==> src/rtl/riscv_pkg.sv <==
// ---------------------------------------------------------------------------
// riscv_pkg
// Shared definitions for the instruction fetch slice.
//   XLEN        : architectural register / address width
//   INST_BYTES  : size of one fetched instruction word in bytes
//   fetch_state_e : controller states (IDLE, FETCH, FLUSH)
//   NOP         : canonical ADDI x0,x0,0 encoding
//   align_pc()  : clears the two byte-offset bits of a PC
// ---------------------------------------------------------------------------
package riscv_pkg;

   localparam int XLEN       = 32;
   localparam int INST_BYTES = 4;

   localparam logic [XLEN-1:0] NOP = 32'h0000_0013;

   typedef enum logic [1:0] {
      IDLE  = 2'd0,
      FETCH = 2'd1,
      FLUSH = 2'd2
   } fetch_state_e;

   function automatic logic [XLEN-1:0] align_pc(input logic [XLEN-1:0] pc);
      return {pc[XLEN-1:2], 2'b00};
   endfunction

endpackage

==> src/rtl/instr_fetch_ctrl_if.sv <==
// ---------------------------------------------------------------------------
// instr_fetch_ctrl_if
// Groups the fetch controller's memory-side and decode-side handshakes.
//   mem_req / mem_addr / mem_gnt       : request/grant to instruction memory
//   mem_rvalid / mem_rdata             : in-order response words
//   redirect / redirect_pc             : restart request from branch resolution
//   inst_valid / inst_ready            : valid/ready toward decode
//   instruction / inst_pc              : head instruction and its address
// Modports: master = fetch controller, slave = memory/decode environment.
// ---------------------------------------------------------------------------
interface instr_fetch_ctrl_if;
   import riscv_pkg::*;

   logic            mem_req;
   logic [XLEN-1:0] mem_addr;
   logic            mem_gnt;
   logic            mem_rvalid;
   logic [XLEN-1:0] mem_rdata;
   logic            redirect;
   logic [XLEN-1:0] redirect_pc;
   logic            inst_valid;
   logic            inst_ready;
   logic [XLEN-1:0] instruction;
   logic [XLEN-1:0] inst_pc;

   modport master (
      output mem_req, mem_addr, inst_valid, instruction, inst_pc,
      input  mem_gnt, mem_rvalid, mem_rdata, redirect, redirect_pc, inst_ready
   );

   modport slave (
      input  mem_req, mem_addr, inst_valid, instruction, inst_pc,
      output mem_gnt, mem_rvalid, mem_rdata, redirect, redirect_pc, inst_ready
   );

endinterface

==> src/rtl/instr_fetch_ctrl_fifo.sv <==
// ---------------------------------------------------------------------------
// fetch_fifo
// Parameterized synchronous FIFO with flush.
//   clk, rst_n : clock, asynchronous active-low reset
//   push, push_data : write one entry (ignored when full)
//   pop        : remove head entry (ignored when empty)
//   flush      : empties the FIFO, wins over push/pop
//   head_data  : oldest entry
//   count, empty, full : occupancy status
// DEPTH must be a power of two so the pointers wrap naturally.
// ---------------------------------------------------------------------------
module fetch_fifo #(
   parameter int WIDTH = 64,
   parameter int DEPTH = 2,
   parameter int CNT_W = $clog2(DEPTH) + 1
) (
   input  logic             clk,
   input  logic             rst_n,
   input  logic             push,
   input  logic [WIDTH-1:0] push_data,
   input  logic             pop,
   input  logic             flush,
   output logic [WIDTH-1:0] head_data,
   output logic [CNT_W-1:0] count,
   output logic             empty,
   output logic             full
);

   localparam int PTR_W = $clog2(DEPTH);

   logic [WIDTH-1:0] mem_r [DEPTH];
   logic [PTR_W-1:0] wr_ptr_r;
   logic [PTR_W-1:0] rd_ptr_r;
   logic [CNT_W-1:0] count_r;
   logic             do_push_s;
   logic             do_pop_s;

   assign empty     = (count_r == '0);
   assign full      = (count_r == CNT_W'(DEPTH));
   assign count     = count_r;
   assign head_data = mem_r[rd_ptr_r];
   assign do_push_s = push & ~full;
   assign do_pop_s  = pop & ~empty;

   // storage, pointers and occupancy
   always_ff @(posedge clk or negedge rst_n) begin
      if (!rst_n) begin
         wr_ptr_r <= '0;
         rd_ptr_r <= '0;
         count_r  <= '0;
         for (int i = 0; i < DEPTH; i++) begin
            mem_r[i] <= '0;
         end
      end else if (flush) begin
         wr_ptr_r <= '0;
         rd_ptr_r <= '0;
         count_r  <= '0;
      end else begin
         if (do_push_s) begin
            mem_r[wr_ptr_r] <= push_data;
            wr_ptr_r        <= wr_ptr_r + PTR_W'(1);
         end
         if (do_pop_s) begin
            rd_ptr_r <= rd_ptr_r + PTR_W'(1);
         end
         case ({do_push_s, do_pop_s})
            2'b10:   count_r <= count_r + CNT_W'(1);
            2'b01:   count_r <= count_r - CNT_W'(1);
            default: count_r <= count_r;
         endcase
      end
   end

endmodule

==> src/rtl/instr_fetch_ctrl.sv <==
// ---------------------------------------------------------------------------
// instr_fetch_ctrl
// Instruction fetch sequencer: issues word fetches, buffers returned words
// with their PCs, presents them to decode, and handles redirects by flushing
// and discarding responses still in flight.
//   clk, rst_n : clock, asynchronous active-low reset
//   bus        : instr_fetch_ctrl_if.master (memory + decode + redirect)
//   perf_stall_cycles : saturating stall counter, present only when the
//                       macro INSTR_FETCH_PERF_EN is defined
// Optional feature macro: INSTR_FETCH_PERF_EN
// ---------------------------------------------------------------------------
module instr_fetch_ctrl
   import riscv_pkg::*;
#(
   parameter logic [XLEN-1:0] RESET_PC   = 32'h0000_0000,
   parameter int              FIFO_DEPTH = 2,
   parameter int              CNT_W      = $clog2(FIFO_DEPTH) + 1
) (
   input  logic               clk,
   input  logic               rst_n,
   instr_fetch_ctrl_if.master bus
`ifdef INSTR_FETCH_PERF_EN
   ,
   output logic [31:0]        perf_stall_cycles
`endif
);

   // One extra bit so sums of two counters never wrap.
   localparam int SUM_W = CNT_W + 1;

   fetch_state_e    state_r;
   fetch_state_e    state_nx_s;
   logic [XLEN-1:0] fetch_pc_r;
   logic [XLEN-1:0] fetch_pc_nx_s;
   logic [CNT_W-1:0] drop_r;
   logic [CNT_W-1:0] drop_nx_s;
   logic            mem_req_r;
   logic            mem_req_nx_s;

   logic            grant_s;
   logic            rsp_legal_s;
   logic            proto_err_s;
   logic            push_s;
   logic            pop_s;
   logic            flush_s;
   logic            aq_push_s;
   logic            aq_pop_s;
   logic [SUM_W-1:0] inflight_s;
   logic [CNT_W-1:0] fifo_count_nx_s;
   logic [CNT_W-1:0] outstanding_nx_s;

   logic [2*XLEN-1:0] fifo_head_s;
   logic [CNT_W-1:0]  fifo_count_s;
   logic              fifo_empty_s;
   logic              fifo_full_s;
   logic [XLEN-1:0]   aq_head_s;
   logic [CNT_W-1:0]  outstanding_s;
   logic              aq_empty_s;
   logic              aq_full_s;

   // Instruction buffer: {pc, word} per entry.
   fetch_fifo #(
      .WIDTH (2*XLEN),
      .DEPTH (FIFO_DEPTH),
      .CNT_W (CNT_W)
   ) u_inst_fifo (
      .clk       (clk),
      .rst_n     (rst_n),
      .push      (push_s),
      .push_data ({aq_head_s, bus.mem_rdata}),
      .pop       (pop_s),
      .flush     (flush_s),
      .head_data (fifo_head_s),
      .count     (fifo_count_s),
      .empty     (fifo_empty_s),
      .full      (fifo_full_s)
   );

   // Address queue of granted-but-unanswered requests; its occupancy is the
   // outstanding counter and its head is the PC of the next response.
   fetch_fifo #(
      .WIDTH (XLEN),
      .DEPTH (FIFO_DEPTH),
      .CNT_W (CNT_W)
   ) u_addr_queue (
      .clk       (clk),
      .rst_n     (rst_n),
      .push      (aq_push_s),
      .push_data (fetch_pc_r),
      .pop       (aq_pop_s),
      .flush     (flush_s),
      .head_data (aq_head_s),
      .count     (outstanding_s),
      .empty     (aq_empty_s),
      .full      (aq_full_s)
   );

   assign bus.mem_req     = mem_req_r;
   assign bus.mem_addr    = fetch_pc_r;
   assign bus.inst_valid  = ~fifo_empty_s;
   assign bus.instruction = fifo_empty_s ? 32'h0000_0000 : fifo_head_s[XLEN-1:0];
   assign bus.inst_pc     = fifo_empty_s ? 32'h0000_0000 : fifo_head_s[2*XLEN-1:XLEN];

   // next-state, counter and handshake decisions for this cycle
   always_comb begin
      grant_s     = mem_req_r & bus.mem_gnt;
      // A response is expected only if something is still in flight.
      rsp_legal_s = bus.mem_rvalid & ((drop_r != '0) | ~aq_empty_s);
      proto_err_s = bus.mem_rvalid & ~rsp_legal_s;

      push_s        = 1'b0;
      pop_s         = 1'b0;
      flush_s       = 1'b0;
      aq_push_s     = 1'b0;
      aq_pop_s      = 1'b0;
      fetch_pc_nx_s = fetch_pc_r;
      drop_nx_s     = drop_r;
      state_nx_s    = state_r;

      // Everything still owed by memory after this cycle, including a grant
      // taken now and less a response consumed now.
      inflight_s = SUM_W'(drop_r) + SUM_W'(outstanding_s) + SUM_W'(grant_s)
                   - SUM_W'(rsp_legal_s);

      if (bus.redirect) begin
         flush_s       = 1'b1;
         fetch_pc_nx_s = align_pc(bus.redirect_pc);
         drop_nx_s     = inflight_s[CNT_W-1:0];
         if (drop_nx_s != '0) begin
            state_nx_s = FLUSH;
         end else begin
            state_nx_s = FETCH;
         end
      end else begin
         pop_s = ~fifo_empty_s & bus.inst_ready;

         if (grant_s) begin
            aq_push_s     = ~aq_full_s;
            fetch_pc_nx_s = fetch_pc_r + XLEN'(INST_BYTES);
         end else begin
            aq_push_s     = 1'b0;
            fetch_pc_nx_s = fetch_pc_r;
         end

         if (bus.mem_rvalid && (drop_r != '0)) begin
            drop_nx_s = drop_r - CNT_W'(1);
         end else if (rsp_legal_s) begin
            push_s   = ~fifo_full_s;
            aq_pop_s = 1'b1;
         end else begin
            // no response, or one with nothing in flight: ignored
            drop_nx_s = drop_r;
         end

         case (state_r)
            IDLE:    state_nx_s = FETCH;
            FETCH:   state_nx_s = FETCH;
            FLUSH: begin
               if (drop_nx_s == '0) begin
                  state_nx_s = FETCH;
               end else begin
                  state_nx_s = FLUSH;
               end
            end
            default: state_nx_s = IDLE;
         endcase
      end

      if (flush_s) begin
         fifo_count_nx_s = '0;
      end else begin
         case ({push_s, pop_s})
            2'b10:   fifo_count_nx_s = fifo_count_s + CNT_W'(1);
            2'b01:   fifo_count_nx_s = fifo_count_s - CNT_W'(1);
            default: fifo_count_nx_s = fifo_count_s;
         endcase
      end

      if (flush_s) begin
         outstanding_nx_s = '0;
      end else begin
         case ({aq_push_s, aq_pop_s})
            2'b10:   outstanding_nx_s = outstanding_s + CNT_W'(1);
            2'b01:   outstanding_nx_s = outstanding_s - CNT_W'(1);
            default: outstanding_nx_s = outstanding_s;
         endcase
      end

      // Request is registered from next-cycle occupancy so that it equals
      // the issue rule evaluated on the registered state.
      mem_req_nx_s = (state_nx_s == FETCH) &&
                     ((SUM_W'(fifo_count_nx_s) + SUM_W'(outstanding_nx_s))
                      < SUM_W'(FIFO_DEPTH));
   end

   // controller state, fetch PC, drop counter and request register
   always_ff @(posedge clk or negedge rst_n) begin
      if (!rst_n) begin
         state_r    <= IDLE;
         fetch_pc_r <= RESET_PC;
         drop_r     <= '0;
         mem_req_r  <= 1'b0;
      end else begin
         state_r    <= state_nx_s;
         fetch_pc_r <= fetch_pc_nx_s;
         drop_r     <= drop_nx_s;
         mem_req_r  <= mem_req_nx_s;
      end
   end

`ifdef INSTR_FETCH_PERF_EN
   logic [31:0] perf_r;

   // saturating count of cycles where decode is starved or fetch is flushing
   always_ff @(posedge clk or negedge rst_n) begin
      if (!rst_n) begin
         perf_r <= 32'h0000_0000;
      end else if ((((state_r == FETCH) && fifo_empty_s) || (state_r == FLUSH)) &&
                   (perf_r != 32'hFFFF_FFFF)) begin
         perf_r <= perf_r + 32'h0000_0001;
      end else begin
         perf_r <= perf_r;
      end
   end

   assign perf_stall_cycles = perf_r;
`endif

endmodule

==> src/flat_wrapper.sv <==
// flat-port wrapper written by rule: the top's interface ports become plain ports
module instr_fetch_ctrl_flat import riscv_pkg::*;
#(
   parameter logic [XLEN-1:0] RESET_PC   = 32'h0000_0000,
   parameter int              FIFO_DEPTH = 2,
   parameter int              CNT_W      = $clog2(FIFO_DEPTH) + 1
)
  (clk, rst_n, bus_mem_req, bus_mem_addr, bus_inst_valid, bus_instruction, bus_inst_pc, bus_mem_gnt, bus_mem_rvalid, bus_mem_rdata, bus_redirect, bus_redirect_pc, bus_inst_ready);
  instr_fetch_ctrl_if bus_i ();
  input  logic clk;
  input  logic rst_n;
  output wire logic [$bits(bus_i.mem_req)-1:0] bus_mem_req;
  output wire logic [$bits(bus_i.mem_addr)-1:0] bus_mem_addr;
  output wire logic [$bits(bus_i.inst_valid)-1:0] bus_inst_valid;
  output wire logic [$bits(bus_i.instruction)-1:0] bus_instruction;
  output wire logic [$bits(bus_i.inst_pc)-1:0] bus_inst_pc;
  input wire logic [$bits(bus_i.mem_gnt)-1:0] bus_mem_gnt;
  input wire logic [$bits(bus_i.mem_rvalid)-1:0] bus_mem_rvalid;
  input wire logic [$bits(bus_i.mem_rdata)-1:0] bus_mem_rdata;
  input wire logic [$bits(bus_i.redirect)-1:0] bus_redirect;
  input wire logic [$bits(bus_i.redirect_pc)-1:0] bus_redirect_pc;
  input wire logic [$bits(bus_i.inst_ready)-1:0] bus_inst_ready;
  assign bus_mem_req = bus_i.mem_req;
  assign bus_mem_addr = bus_i.mem_addr;
  assign bus_inst_valid = bus_i.inst_valid;
  assign bus_instruction = bus_i.instruction;
  assign bus_inst_pc = bus_i.inst_pc;
  assign bus_i.mem_gnt = bus_mem_gnt;
  assign bus_i.mem_rvalid = bus_mem_rvalid;
  assign bus_i.mem_rdata = bus_mem_rdata;
  assign bus_i.redirect = bus_redirect;
  assign bus_i.redirect_pc = bus_redirect_pc;
  assign bus_i.inst_ready = bus_inst_ready;
  instr_fetch_ctrl #(.RESET_PC(RESET_PC), .FIFO_DEPTH(FIFO_DEPTH), .CNT_W(CNT_W)) u_core (.clk(clk), .rst_n(rst_n), .bus(bus_i));
endmodule
==> config.mk <==
export PLATFORM = ihp-sg13g2
export DESIGN_NAME = instr_fetch_ctrl_flat
export DESIGN_NICKNAME = d
export VERILOG_FILES = /design/src/rtl/riscv_pkg.sv /design/src/rtl/instr_fetch_ctrl_if.sv /design/src/rtl/instr_fetch_ctrl_fifo.sv /design/src/rtl/instr_fetch_ctrl.sv /design/src/flat_wrapper.sv
export SDC_FILE = /design/constraint.sdc
export NUM_CORES = 1
export LEC_CHECK = 0
export ABC_AREA = 1
export ABC_CLOCK_PERIOD_IN_PS = 2600
export BUFFER_PORTS_ARGS = -buffer_cell sg13g2_buf_1
export CORE_MARGIN = 22
export CORE_UTILIZATION = 30
export DETAILED_ROUTE_END_ITERATION = 10
export GPL_ROUTABILITY_DRIVEN = 0
export GPL_TIMING_DRIVEN = 0
export HOLD_SLACK_MARGIN = 0.08
export PLACE_DENSITY = 0.58
export RECOVER_POWER = 50
export SYNTH_ARGS = -nofsm -noshare
export SYNTH_HDL_FRONTEND = slang
export SYNTH_SLANG_ARGS = --single-unit
==> constraint.sdc <==
create_clock -name clk -period 2.6 [get_ports clk]
set_input_delay 0.26 -clock clk [delete_from_list [all_inputs] [get_ports clk]]
set_output_delay 0.26 -clock clk [all_outputs]
set_load 0.05 [all_outputs]
==> results of run 1 <==
-- path summary, 6_finish.rpt --
check	from	endpoint	cells past startpoint
worst min-delay path	bus_mem_rdata[25]	u_core.u_inst_fifo.mem_r[89]	3
worst max-delay path	u_core.bus.mem_addr[2]	u_core.bus.mem_addr[30]	17
worst max register to register	u_core.bus.mem_addr[2]	u_core.bus.mem_addr[30]	17
max in group asynchronous	rst_n	u_core.u_inst_fifo.mem_r[12]	5
min in group asynchronous	rst_n	u_core.u_inst_fifo.mem_r[63]	2
worst min register to register	u_core.u_inst_fifo.mem_r[29]	u_core.u_inst_fifo.mem_r[29]	2
-- final cells by class --
class	instances	area, sq um	area share (%)
Inverter	152	840	3.63
Tie cell	4	29.0	0.125
Timing Repair Buffer	276	2010	8.67
Clock buffer	42	1710	7.39
Buffer	85	650	2.81
Multi-Input combinational cell	696	6780	29.3
Sequential cell	227	11100	48.1
-- report_power, final --
group	internal, mW	switching [mW]
clock network	2.09	1.07
logic	0.637	1.06
registers	6.12	0.354
-- cell usage after synthesis, types with 2 or more instances --
| library cell | number |
|---|---|
| nand2b_1 | 4 |
| nand3_1 | 23 |
| nand3b_1 | 2 |
| nand2_2 | 2 |
| nor2_1 | 81 |
| xnor2_1 | 10 |
| nor3_2 | 5 |
| dfrbpq_1 | 227 |
| nand2_1 | 170 |
| a22oi_1 | 31 |
| nor3_1 | 2 |
| mux2_1 | 63 |
| a21oi_1 | 76 |
| inv_2 | 4 |
| o21ai_1 | 185 |
| buf_4 | 2 |
| a21o_1 | 2 |
| nand4_1 | 5 |
| inv_1 | 147 |
| a221oi_1 | 30 |
| buf_1 | 81 |
| xor2_1 | 3 |
-- cells by family (layout without fill, tap and decap cells) --
group	Yosys count	after routing	share of synthesized area [%]
XOR/XNOR	13	13	0.973
AO/OA/AOI/OAI	324	324	16.3
AND/OR/NAND/NOR	296	296	11.8
flip-flops	227	227	57.3
multiplexers	63	63	5.89
buffers and inverters	237	555	7.68
other	1	4	0.0374
-- per-layer routing --
layer   share of wire [%]  vias to the layer above  GRT usage, %
Metal1                  -                     4688             -
Metal2                 50                     4291          16.2
Metal3                 48                      128          12.0
Metal4                1.4                        6             0
Metal5              0.021                        -             0
-- worst max-delay path, stage by stage (launching register included) --
cell and delay [ns]:
dfrbpq_1 0.21, nand2_2 0.10, nor3_2 0.13, nand4_1 0.11
buf_2 0.12, nor3_2 0.12, nand4_1 0.12, buf_4 0.12
nor3_2 0.15, nand4_1 0.14, buf_2 0.13, nor3_2 0.14
nand4_1 0.26, nor3_2 0.18, inv_1 0.08, nand2_1 0.04
nand3_1 0.08, nand2_1 0.05
-- state kept, by name (all words and copies together) (netlist names) --
| signal | count |
|---|---|
| u_core.bus.mem_addr | 30 |
| u_core.bus.mem_req | 1 |
| u_core.drop_r | 2 |
| u_core.state_r | 2 |
| u_core.u_addr_queue.count | 2 |
| u_core.u_addr_queue.mem_r | 60 |
| u_core.u_addr_queue.rd_ptr_r | 1 |
| u_core.u_addr_queue.wr_ptr_r | 1 |
| u_core.u_inst_fifo.count | 2 |
| u_core.u_inst_fifo.mem_r | 124 |
| u_core.u_inst_fifo.rd_ptr_r | 1 |
| u_core.u_inst_fifo.wr_ptr_r | 1 |
==> impl_results.md, run 1 <==
- IO Pins: approximately 170
- Vias in the first global route: between 9000 and 10000
- Cts bufs inserted: 38
- CTS sink cnt: 227
- Synth Register Bits: 227
- Mapped cell area: 19400 sq um
- Crit path kind: register to register
- Ys Warns: 1
- Final Max Tran Viols: 0
- Final core occ: roughly 36%
- Clock-pin slew on the worst setup and hold paths: 0.03 ns
- Initial DRC count: between 400 and 500
- Most frequent cells in the layout: 355 x buf_1, 227 x dfrbpq_1, 185 x o21ai_1
- Diodes inserted: 0
- Routed via count: 9113
- DRT Pass-1 Iters: 4
- Most common cell after layout, fill and taps aside: buf_1
- Setup tns final: 0 ns
- Share of layout cells above drive strength 1: under 10%
- Cells after DPL: 1436
- Initial antenna violation count: 0
- Metal2 Wirelength: 23800 um
- Period minus WS final: between 2 and 2.5 ns
- Final hold vios: 0
- Core Box Area: 64300 sq um
- Run status: finished, final reports clean
- Initial core utilization: 30.2%
- Syn avg cell area: 16.7 sq um
- Worst Clk Skew: 0.0111 ns
- Maxcap violations: 0
- CP max FO: 5
- Port Buf Inserts: 160
- Worst hold margin: 0.159 ns
- Chip height: 298 um
- Gate Count Post-Synth: approximately 1200
- Top_reg_cell synth: dfrbpq_1
- Nets@finish: roughly 1600
- Via-to-Cell Ratio: 6.15
- Final period util: 92.2%
- First-pass GRT wire length: approximately 71000 um
- Fillers: 4174
- Register area share after synthesis: 57.3%
- Drt wl/cell: 32.0 um
- DRC Markers: 0
- Slew headroom: between 80 and 90%
- WP data required: 2.77 ns
- Worst hold path class: input pin to register
- Die width: approximately 300 um
- Area Overhead vs Synth: 19.3%
- Grt total ovfl: 0
- F_max: 417 MHz
- TritonCTS clock tree: done
- Area leader, netlist: dfrbpq_1
- Synth top area cells: dfrbpq_1 57%, o21ai_1 8.7%, nand2_1 6.4%
- Distinct cells, synth: 28
- WP data arrival: 2.57 ns
- Finish-stage setup viols: 0
- Site Rows: 67
- Tapcells: 0
- Lkg Pwr: 2680 nW
- Largest net degree at the start of global routing: 9
- Fin area: 23100 sq um
- Metal4 WL: 649 um
- Fin cells: 1482
- Root buf cell: buf_8
- Total GRT Usage: a little under 7%
- Worst-margin pin slew: 0.309 ns
- Max-fanout violation count: 0
- Routed WL: ~47000 um
- CP startpoint kind: register
- H-tree depth: 3
- HPWL Detailed: about 38000 um
- # hold bufs at CTS: 0
- Metal3 wire length: approximately 23000 um
- Post_cts resized: 0
- Max VDD drop: 7730 uV
- DRT antenna net count: 0
- Crit end category: register
- Setup Fix Bufs, Post-CTS: 0
- Post-synth top area share: between 50% and 60%
- Power Density: slightly below 500 nW/um^2
- Die area: 89000 sq um
- Setup ws final: 0.204 ns
- Reg-to-reg slack, setup: 0.20 ns
- CTS Buffer Depth: 3
- Dpl cell area: ~21000 sq um
- Setup WS pre-CTS: 0.0727 ns
- Pwr Total: 11.3 mW
- RSZ-0062 raised after global routing: false
- Worst skew pair latency: 0.29 ns
(Power assumes the default switching activity.)
==> run 2, diff against run 1 <==
--- a/config.mk
+++ b/config.mk
@@ -6,7 +6,7 @@
 export NUM_CORES = 1
 export LEC_CHECK = 0
 export ABC_AREA = 1
-export ABC_CLOCK_PERIOD_IN_PS = 2600
+export ABC_CLOCK_PERIOD_IN_PS = 1900
 export BUFFER_PORTS_ARGS = -buffer_cell sg13g2_buf_1
 export CORE_MARGIN = 22
 export CORE_UTILIZATION = 30
@@ -14,7 +14,7 @@
 export GPL_ROUTABILITY_DRIVEN = 0
 export GPL_TIMING_DRIVEN = 0
 export HOLD_SLACK_MARGIN = 0.08
-export PLACE_DENSITY = 0.58
+export PLACE_DENSITY = 0.6
 export RECOVER_POWER = 50
 export SYNTH_ARGS = -nofsm -noshare
 export SYNTH_HDL_FRONTEND = slang
==> constraint.sdc (replaced) <==
create_clock -name clk -period 1.9 [get_ports clk]
set_input_delay 0.19 -clock clk [delete_from_list [all_inputs] [get_ports clk]]
set_output_delay 0.19 -clock clk [all_outputs]
set_load 0.05 [all_outputs]
==> run 2 against run 1 <==
  * The run now ends with setup timing unresolved
  * Fmax increased by 14%
  * Critical path depth unchanged
  * Final cell count increased by 4.3%
  * Sequential cell count unchanged
  * Total power increased by 37%
  * Clock power increased by 37%
  * Combinational power increased by 41%
  * Routed wire length increased by 2.6%
  * Setup slack got worse by 0.40 ns
  * Core utilization increased by 1.4 points
  * Die area unchanged
  * Via count increased by 2.3%
==> impl_results.md, run 2 (same netlist as run 1, synthesis figures left out) <==
- Max-fanout violation count: 0
- Via-to-Cell Ratio: 6.04
- WP data arrival: 2.27 ns
- Worst Clk Skew: approximately 0.007 ns
- Metal4 WL: 991 um
- Worst-margin pin slew: between 0.3 and 0.4 ns
- Total GRT Usage: 7.13%
- Initial DRC count: 498
- Routed via count: about 9300
- F_max: around 480 MHz
- Metal2 Wirelength: 25300 um
- RSZ-0062 raised after global routing: true
- Pwr Total: 15.6 mW
- Initial core utilization: 30.2%
- Worst r2r path cells: 17
- DRT antenna net count: 0
- IO Pins: 168
- Clock-pin slew on the worst setup and hold paths: 0.03 ns
- First-pass GRT wire length: 72700 um
- CP startpoint kind: register
- Cts bufs inserted: 38
- Reg-to-reg slack, setup: -0.20 ns
- Port Buf Inserts: 160
- Vias in the first global route: 10000
- Largest register FFs: 124
- Diodes inserted: 0
- CP max FO: 2
- Max VDD drop: 5660 uV
- Worst hold path class: input pin to register
- Drt wl/cell: between 30 and 40 um
- Most frequent cells in the layout: 352 x buf_1, 220 x dfrbpq_1, 185 x o21ai_1
- Power Density: 648 nW/um^2
- Reg2reg start: u_core.bus.mem_addr[3]
- TritonCTS clock tree: done
- Initial antenna violation count: 0
- Routed WL: 48700 um
- CP startpoint: u_core.bus.mem_addr[3]
- Largest net degree at the start of global routing: 9
- Worst setup path endpoint: u_core.bus.mem_addr[31]
- WP data required: ~2.1 ns
- Worst R2R End: u_core.bus.mem_addr[31]
- Period minus WS final: 2.10 ns
- Nets@finish: 1613
- Lkg Pwr: 2650 nW
- Share of layout cells above drive strength 1: between 7 and 8%
- Metal3 wire length: 22400 um
- Setup tns final: -1.14 ns
- Die area: roughly 90000 sq um
- Slew headroom: 85.9%
- Run status: complete, but fails checks
- Crit path kind: register to register
- Grt total ovfl: 0
- H-tree depth: 3
- Final hold vios: 0
- Area Overhead vs Synth: 23.9%
- Core Box Area: 64300 sq um
- DRC Markers: 0
- Most common cell after layout, fill and taps aside: buf_1
- Finish-stage setup viols: 8
- Setup ws final: -0.197 ns
- Chip height: 298 um
- HPWL Detailed: 38000 um
- Setup WS pre-CTS: -0.635 ns
- Maxcap violations: 0
- Tapcells: 0
- Violated checks: setup timing
- Die width: 298 um
- CTS sink cnt: about 230
- Most flop-heavy register: u_core.u_inst_fifo.mem_r
- CTS Buffer Depth: 3
- DRT Pass-1 Iters: 5
- Crit end category: register
- Final period util: 110%
- Site Rows: 67
- Worst skew pair latency: 0.30 ns
- Final Max Tran Viols: 0
- Root buf cell: buf_8
run 2: cell types whose count changed in the layout (fill, tap and decap cells not counted), moves of 5 or more:
cell | before | now
dfrbpq_1 | 227 | 220
buf_4 | 2 | 11
dlygate4sd3_1 | 0 | 29
buf_2 | 3 | 30
dfrbpq_2 | 0 | 7
nand2_2 | 2 | 7
nand2_1 | 170 | 165
run 2: worst min-delay path by stage:
stage | depth (start not counted) | to | startpoint | slack (ns)
after floorplan | 2 | u_core.u_addr_queue.mem_r[34] | u_core.u_addr_queue.mem_r[34] | 0.27
after global placement | 2 | u_core.u_addr_queue.mem_r[48] | u_core.u_addr_queue.mem_r[48] | 0.28
after detailed placement | 2 | u_core.u_addr_queue.mem_r[46] | u_core.u_addr_queue.mem_r[46] | 0.28
after CTS | 3 | u_core.bus.mem_addr[19] | bus_redirect_pc[19] | 0.08
after global routing | 3 | u_core.bus.mem_addr[25] | bus_redirect_pc[25] | 0.08
final | 3 | u_core.u_inst_fifo.mem_r[77] | bus_mem_rdata[13] | 0.10
run 2: power breakdown:
| group | internal, mW | switching (mW) |
|---|---|---|
| Sequential | 8.37 | 0.483 |
| Combinational | 0.921 | 1.47 |
| Clock | 2.87 | 1.46 |
| Total | 12.2 | 3.41 |
run 2: routing by layer:
metal   share of wire, %  vias to the layer above  GRT usage [%]
Metal1                 -                     4808              -
Metal2                52                     4394           17.0
Metal3                46                      125           11.8
Metal4               2.0                        0          0.300
Metal5                 0                        -              0
run 2: what timing repair did:
action                                 4_1_cts  5_1_grt
endpoints found under the hold margin       49        1
setup buffers                               34       14
hold buffers                                28        1
pin swaps                                   12       14
setup endpoints to repair                  155      134
gates cloned                                 0        0
resized for setup                           28       34
run 2: per-stage QoR:
stage | util, % | area, sq um | instances | hold WS (ns)
global placement | 32.0 | 20600 | 1324 | 0.277
detailed placement | 33.3 | 21400 | 1438 | 0.281
global route | 37.4 | 24000 | 1545 | 0.0833
floorplan | - | 19400 | 1164 | 0.268
CTS | 37.2 | 23900 | 1539 | 0.0807
finish | 37.4 | 24000 | 1545 | 0.103
run 2: layout make-up:
| type | count | area (sq um) |
|---|---|---|
| buffer | 82 | 637 |
| clock buffer | 42 | 1710 |
| fill | 4095 | 40300 |
| inverter | 152 | 844 |
| multi-input combinational | 696 | 6820 |
| sequential | 227 | 11100 |
| tie | 4 | 29.0 |
| timing repair buffer | 342 | 2870 |
run 2: critical path: stages, from the launching register on:
cell      delay [ns]
dfrbpq_2        0.19
nand2_2         0.06
nor3_2          0.11
nand4_1         0.18
nor3_2          0.11
buf_1           0.10
nand4_1         0.09
buf_4           0.11
nor3_2          0.11
nand4_1         0.19
nor3_2          0.14
nand4_1         0.18
nor3_2          0.11
buf_2           0.11
nand2_2         0.05
nand2_1         0.04
nand3_1         0.07
nand2_1         0.04
==> run 3, diff against run 2 <==
--- a/config.mk
+++ b/config.mk
@@ -12,10 +12,11 @@
 export CORE_UTILIZATION = 30
 export DETAILED_ROUTE_END_ITERATION = 10
 export GPL_ROUTABILITY_DRIVEN = 0
-export GPL_TIMING_DRIVEN = 0
 export HOLD_SLACK_MARGIN = 0.08
-export PLACE_DENSITY = 0.6
+export PLACE_DENSITY = 0.59
 export RECOVER_POWER = 50
+export SLEW_MARGIN = 20
 export SYNTH_ARGS = -nofsm -noshare
 export SYNTH_HDL_FRONTEND = slang
+export SYNTH_HIERARCHICAL = 1
 export SYNTH_SLANG_ARGS = --single-unit
==> run 3 against run 2 <==
  * Register-to-register slack gained 0.08 ns
  * Critical endpoint is now u_core/bus.mem_addr[30]
  * The run still ends with setup timing unresolved
  * Sequential power shrank 6.2%
  * Synthesized cell count grew 4.7%
  * Setup slack gained 0.081 ns
==> impl_results.md, run 3 <==
- CP max FO: 6
- First-pass GRT wire length: 64400 um
- Fin area: 25200 sq um
- HPWL Detailed: between 30000 and 40000 um
- Metal4 WL: 246 um
- WP data arrival: 2.19 ns
- Worst skew pair latency: 0.29 ns
- Total GRT Usage: around 5.7%
- Synth Register Bits: 235
- Slew headroom: 88.0%
- Sequential Power Share: a little under three fifths
- Crit path top cell by count: nor3_2
- Core Box Area: between 60000 and 70000 sq um
- Metal3 wire length: 19700 um
- Most common cell after layout, fill and taps aside: buf_1
- RSZ-0062 raised after global routing: true
- Crit path kind: register to register
- Pwr Total: 14.7 mW
- WP data required: ~2.1 ns
- Worst R2R End: u_core/bus.mem_addr[30]
- Final core occ: 36.6%
- Largest net degree at the start of global routing: 9
- Area leader, netlist: dfrbpq_1
- Die width: 309 um
- Share of layout cells above drive strength 1: roughly 6.8%
- Max VDD drop: around 18000 uV
- Slowest cell on crit path: dfrbpq_2
- Worst setup path endpoint: u_core/bus.mem_addr[30]
- Routed WL: ~41000 um
- Most common cell in the netlist: dfrbpq_1
- DRT Pass-1 Iters: 4
- Reg-to-reg slack, setup: -0.12 ns
- Nets@finish: ~1700
- Largest register FFs: approximately 130
- Worst hold margin: roughly 0.11 ns
- Run status: complete, but fails checks
- Clock share of power: 29.6%
- Mapped cell area: 21000 sq um
- Worst r2r path cells: 14
- DRT antenna net count: 0
- Most frequent cells in the layout: 317 x buf_1, 232 x nand2_1, 230 x dfrbpq_1
- Ys Warns: 6
- Sw Pwr: about 3.0 mW
- Worst Clk Skew: 0.0103 ns
- Top_reg_cell synth: dfrbpq_1
- Maxcap violations: 0
- IO Pins: approximately 170
- Setup ws final: -0.116 ns
- Crit end category: register
- CP Cell Sequence: nand2_2 -> nor3_2 -> nand4_1 -> nor3_2 -> nand4_1 -> nor3_2 -> nand4_1 -> nor3_2 -> nand4_1 -> nor3_2 -> nand3_1 -> nand2b_2 -> nand3_1 -> nand2_1
- Power Density: slightly below 600 nW/um^2
- Power Internal: 11.7 mW
- Syn avg cell area: 17.3 sq um
- Routed via count: 9080
- Vias in the first global route: 10000
- Via-to-Cell Ratio: ~5.7
- TritonCTS clock tree: done
- Most flop-heavy register: u_core/u_inst_fifo/mem_r
- Chip height: 309 um
- Initial DRC count: 296
- Root buf cell: buf_8
- Sw Share: around a fifth
- Initial antenna violation count: 0
- CP startpoint: u_core/bus.mem_addr[3]
- Drt wl/cell: 26.1 um
- Commonest cells post-synth: 235 x dfrbpq_1, 233 x nand2_1, 228 x o21ai_1, 132 x inv_1, 96 x mux2_1
- Logic pwr share: 13.8%
- Reg2reg start: u_core/bus.mem_addr[3]
- CTS Buffer Depth: 3
- Area Overhead vs Synth: 19.9%
- Critical path depth in cells: 14
- Cts bufs inserted: 39
- Tapcells: 0
- Max-fanout violation count: 0
- Metal2 Wirelength: 21300 um
- Finish-stage setup viols: 6
- Slowest Stage Delay on Critical Path: 0.18 ns
- Distinct cells, synth: 30
- Final period util: 106%
- Final Max Tran Viols: 0
- Final hold vios: 0
- Gate Count Post-Synth: approximately 1200
- Top delay family on crit path: simple AND/OR/NAND/NOR gates
- DRC Markers: 0
- Clock-pin slew on the worst setup and hold paths: 0.02 ns
- Period minus WS final: roughly 2 ns
- Register area share after synthesis: 54.7%
- Grt total ovfl: 0
- H-tree depth: 3
- CTS sink cnt: 235
- F_max: 496 MHz
- Synth top area cells: dfrbpq_1 55%, o21ai_1 9.8%, mux2_1 8.3%
- Site Rows: 69
- Worst hold path class: input pin to register
- Bufs and invs on worst path: 0
- Post-synth top area share: 54.7%
- Initial core utilization: 30.5%
- CP startpoint kind: register
- Port Buf Inserts: 163
- Diodes inserted: 0
- Dpl cell area: 23000 sq um
- Lkg Pwr: about 2900 nW
- Violated checks: setup timing
- Die area: between 90000 and 100000 sq um
- Worst-margin pin slew: ~0.30 ns
==> run 3: cells by family (layout without fill, tap and decap cells) <==
| kind of cell | Yosys count | after routing | synth area share, % |
|---|---|---|---|
| buffers and inverters | 207 | 572 | 8.70 |
| DFF | 235 | 235 | 54.7 |
| xor gates and xnor gates | 24 | 24 | 1.66 |
| and+or+nand+nor | 379 | 379 | 14.5 |
| muxes | 96 | 96 | 8.28 |
| other | 1 | 4 | 0.0345 |
| AOI/OAI and AO/OA | 273 | 273 | 12.1 |
==> run 3: per-layer routing <==
metal / vias up / part of all wire (%) / global-route usage, %
Metal1: 4905 / - / -
Metal2: 4122 / 52 / 13.1
Metal3: 51 / 48 / 9.90
Metal4: 2 / 0.60 / 0
Metal5: - / 0.012 / 0
==> run 3: repair_timing <==
action | in CTS | in global routing
endpoints found under the hold margin | 40 | 8
endpoints found under the setup margin | 6 | 26
setup buffers | 21 | 3
gates resized for setup | 1 | 4
hold buffers | 24 | 6
pin swaps | 9 | 10
==> run 3: worst min-delay path by stage <==
stage	startpoint	depth (start not counted)	to
floorplan	u_core/u_inst_fifo/mem_r[100]	2	u_core/u_inst_fifo/mem_r[100]
global placement	u_core/u_inst_fifo/mem_r[52]	2	u_core/u_inst_fifo/mem_r[52]
detailed placement	u_core/u_inst_fifo/mem_r[107]	2	u_core/u_inst_fifo/mem_r[107]
CTS	bus_mem_rdata[13]	3	u_core/u_inst_fifo/mem_r[77]
global route	bus_mem_rdata[21]	3	u_core/u_inst_fifo/mem_r[85]
finish	bus_mem_rdata[20]	3	u_core/u_inst_fifo/mem_r[20]
==> run 3: final cells by class <==
type / count / area (sq um)
multi-input cells: 772 / 7690
fillers: 4410 / 43800
flip-flops and latches: 235 / 11500
inverters: 135 / 744
tie cells: 4 / 29.0
clock buffers: 42 / 1710
repair buffers: 395 / 3530
==> run 3: metrics by stage <==
step | setup slack (ns) | instances | setup TNS, ns
floorplan | -0.548 | 1218 | -3.79
global placement | -0.0898 | 1499 | -0.280
detailed placement | -0.115 | 1499 | -0.409
CTS | -0.112 | 1585 | -0.553
global route | -0.303 | 1583 | -4.49
finish | -0.116 | 1583 | -0.466
==> run 3: power groups by stage <==
stage	clock, mW	combinational, mW	sequential (mW)
after global placement	0	1.99	8.35
after floorplan	0	1.25	8.50
after detailed placement	0	2.02	8.37
final	4.34	2.03	8.31
after CTS	4.40	2.07	8.32
after global routing	4.57	2.28	8.39
==> run 3: tightest hold or removal path, stage by stage <==
cell	delay (ns)
buf_1	0.06
inv_1	0.05
o21ai_1	0.06
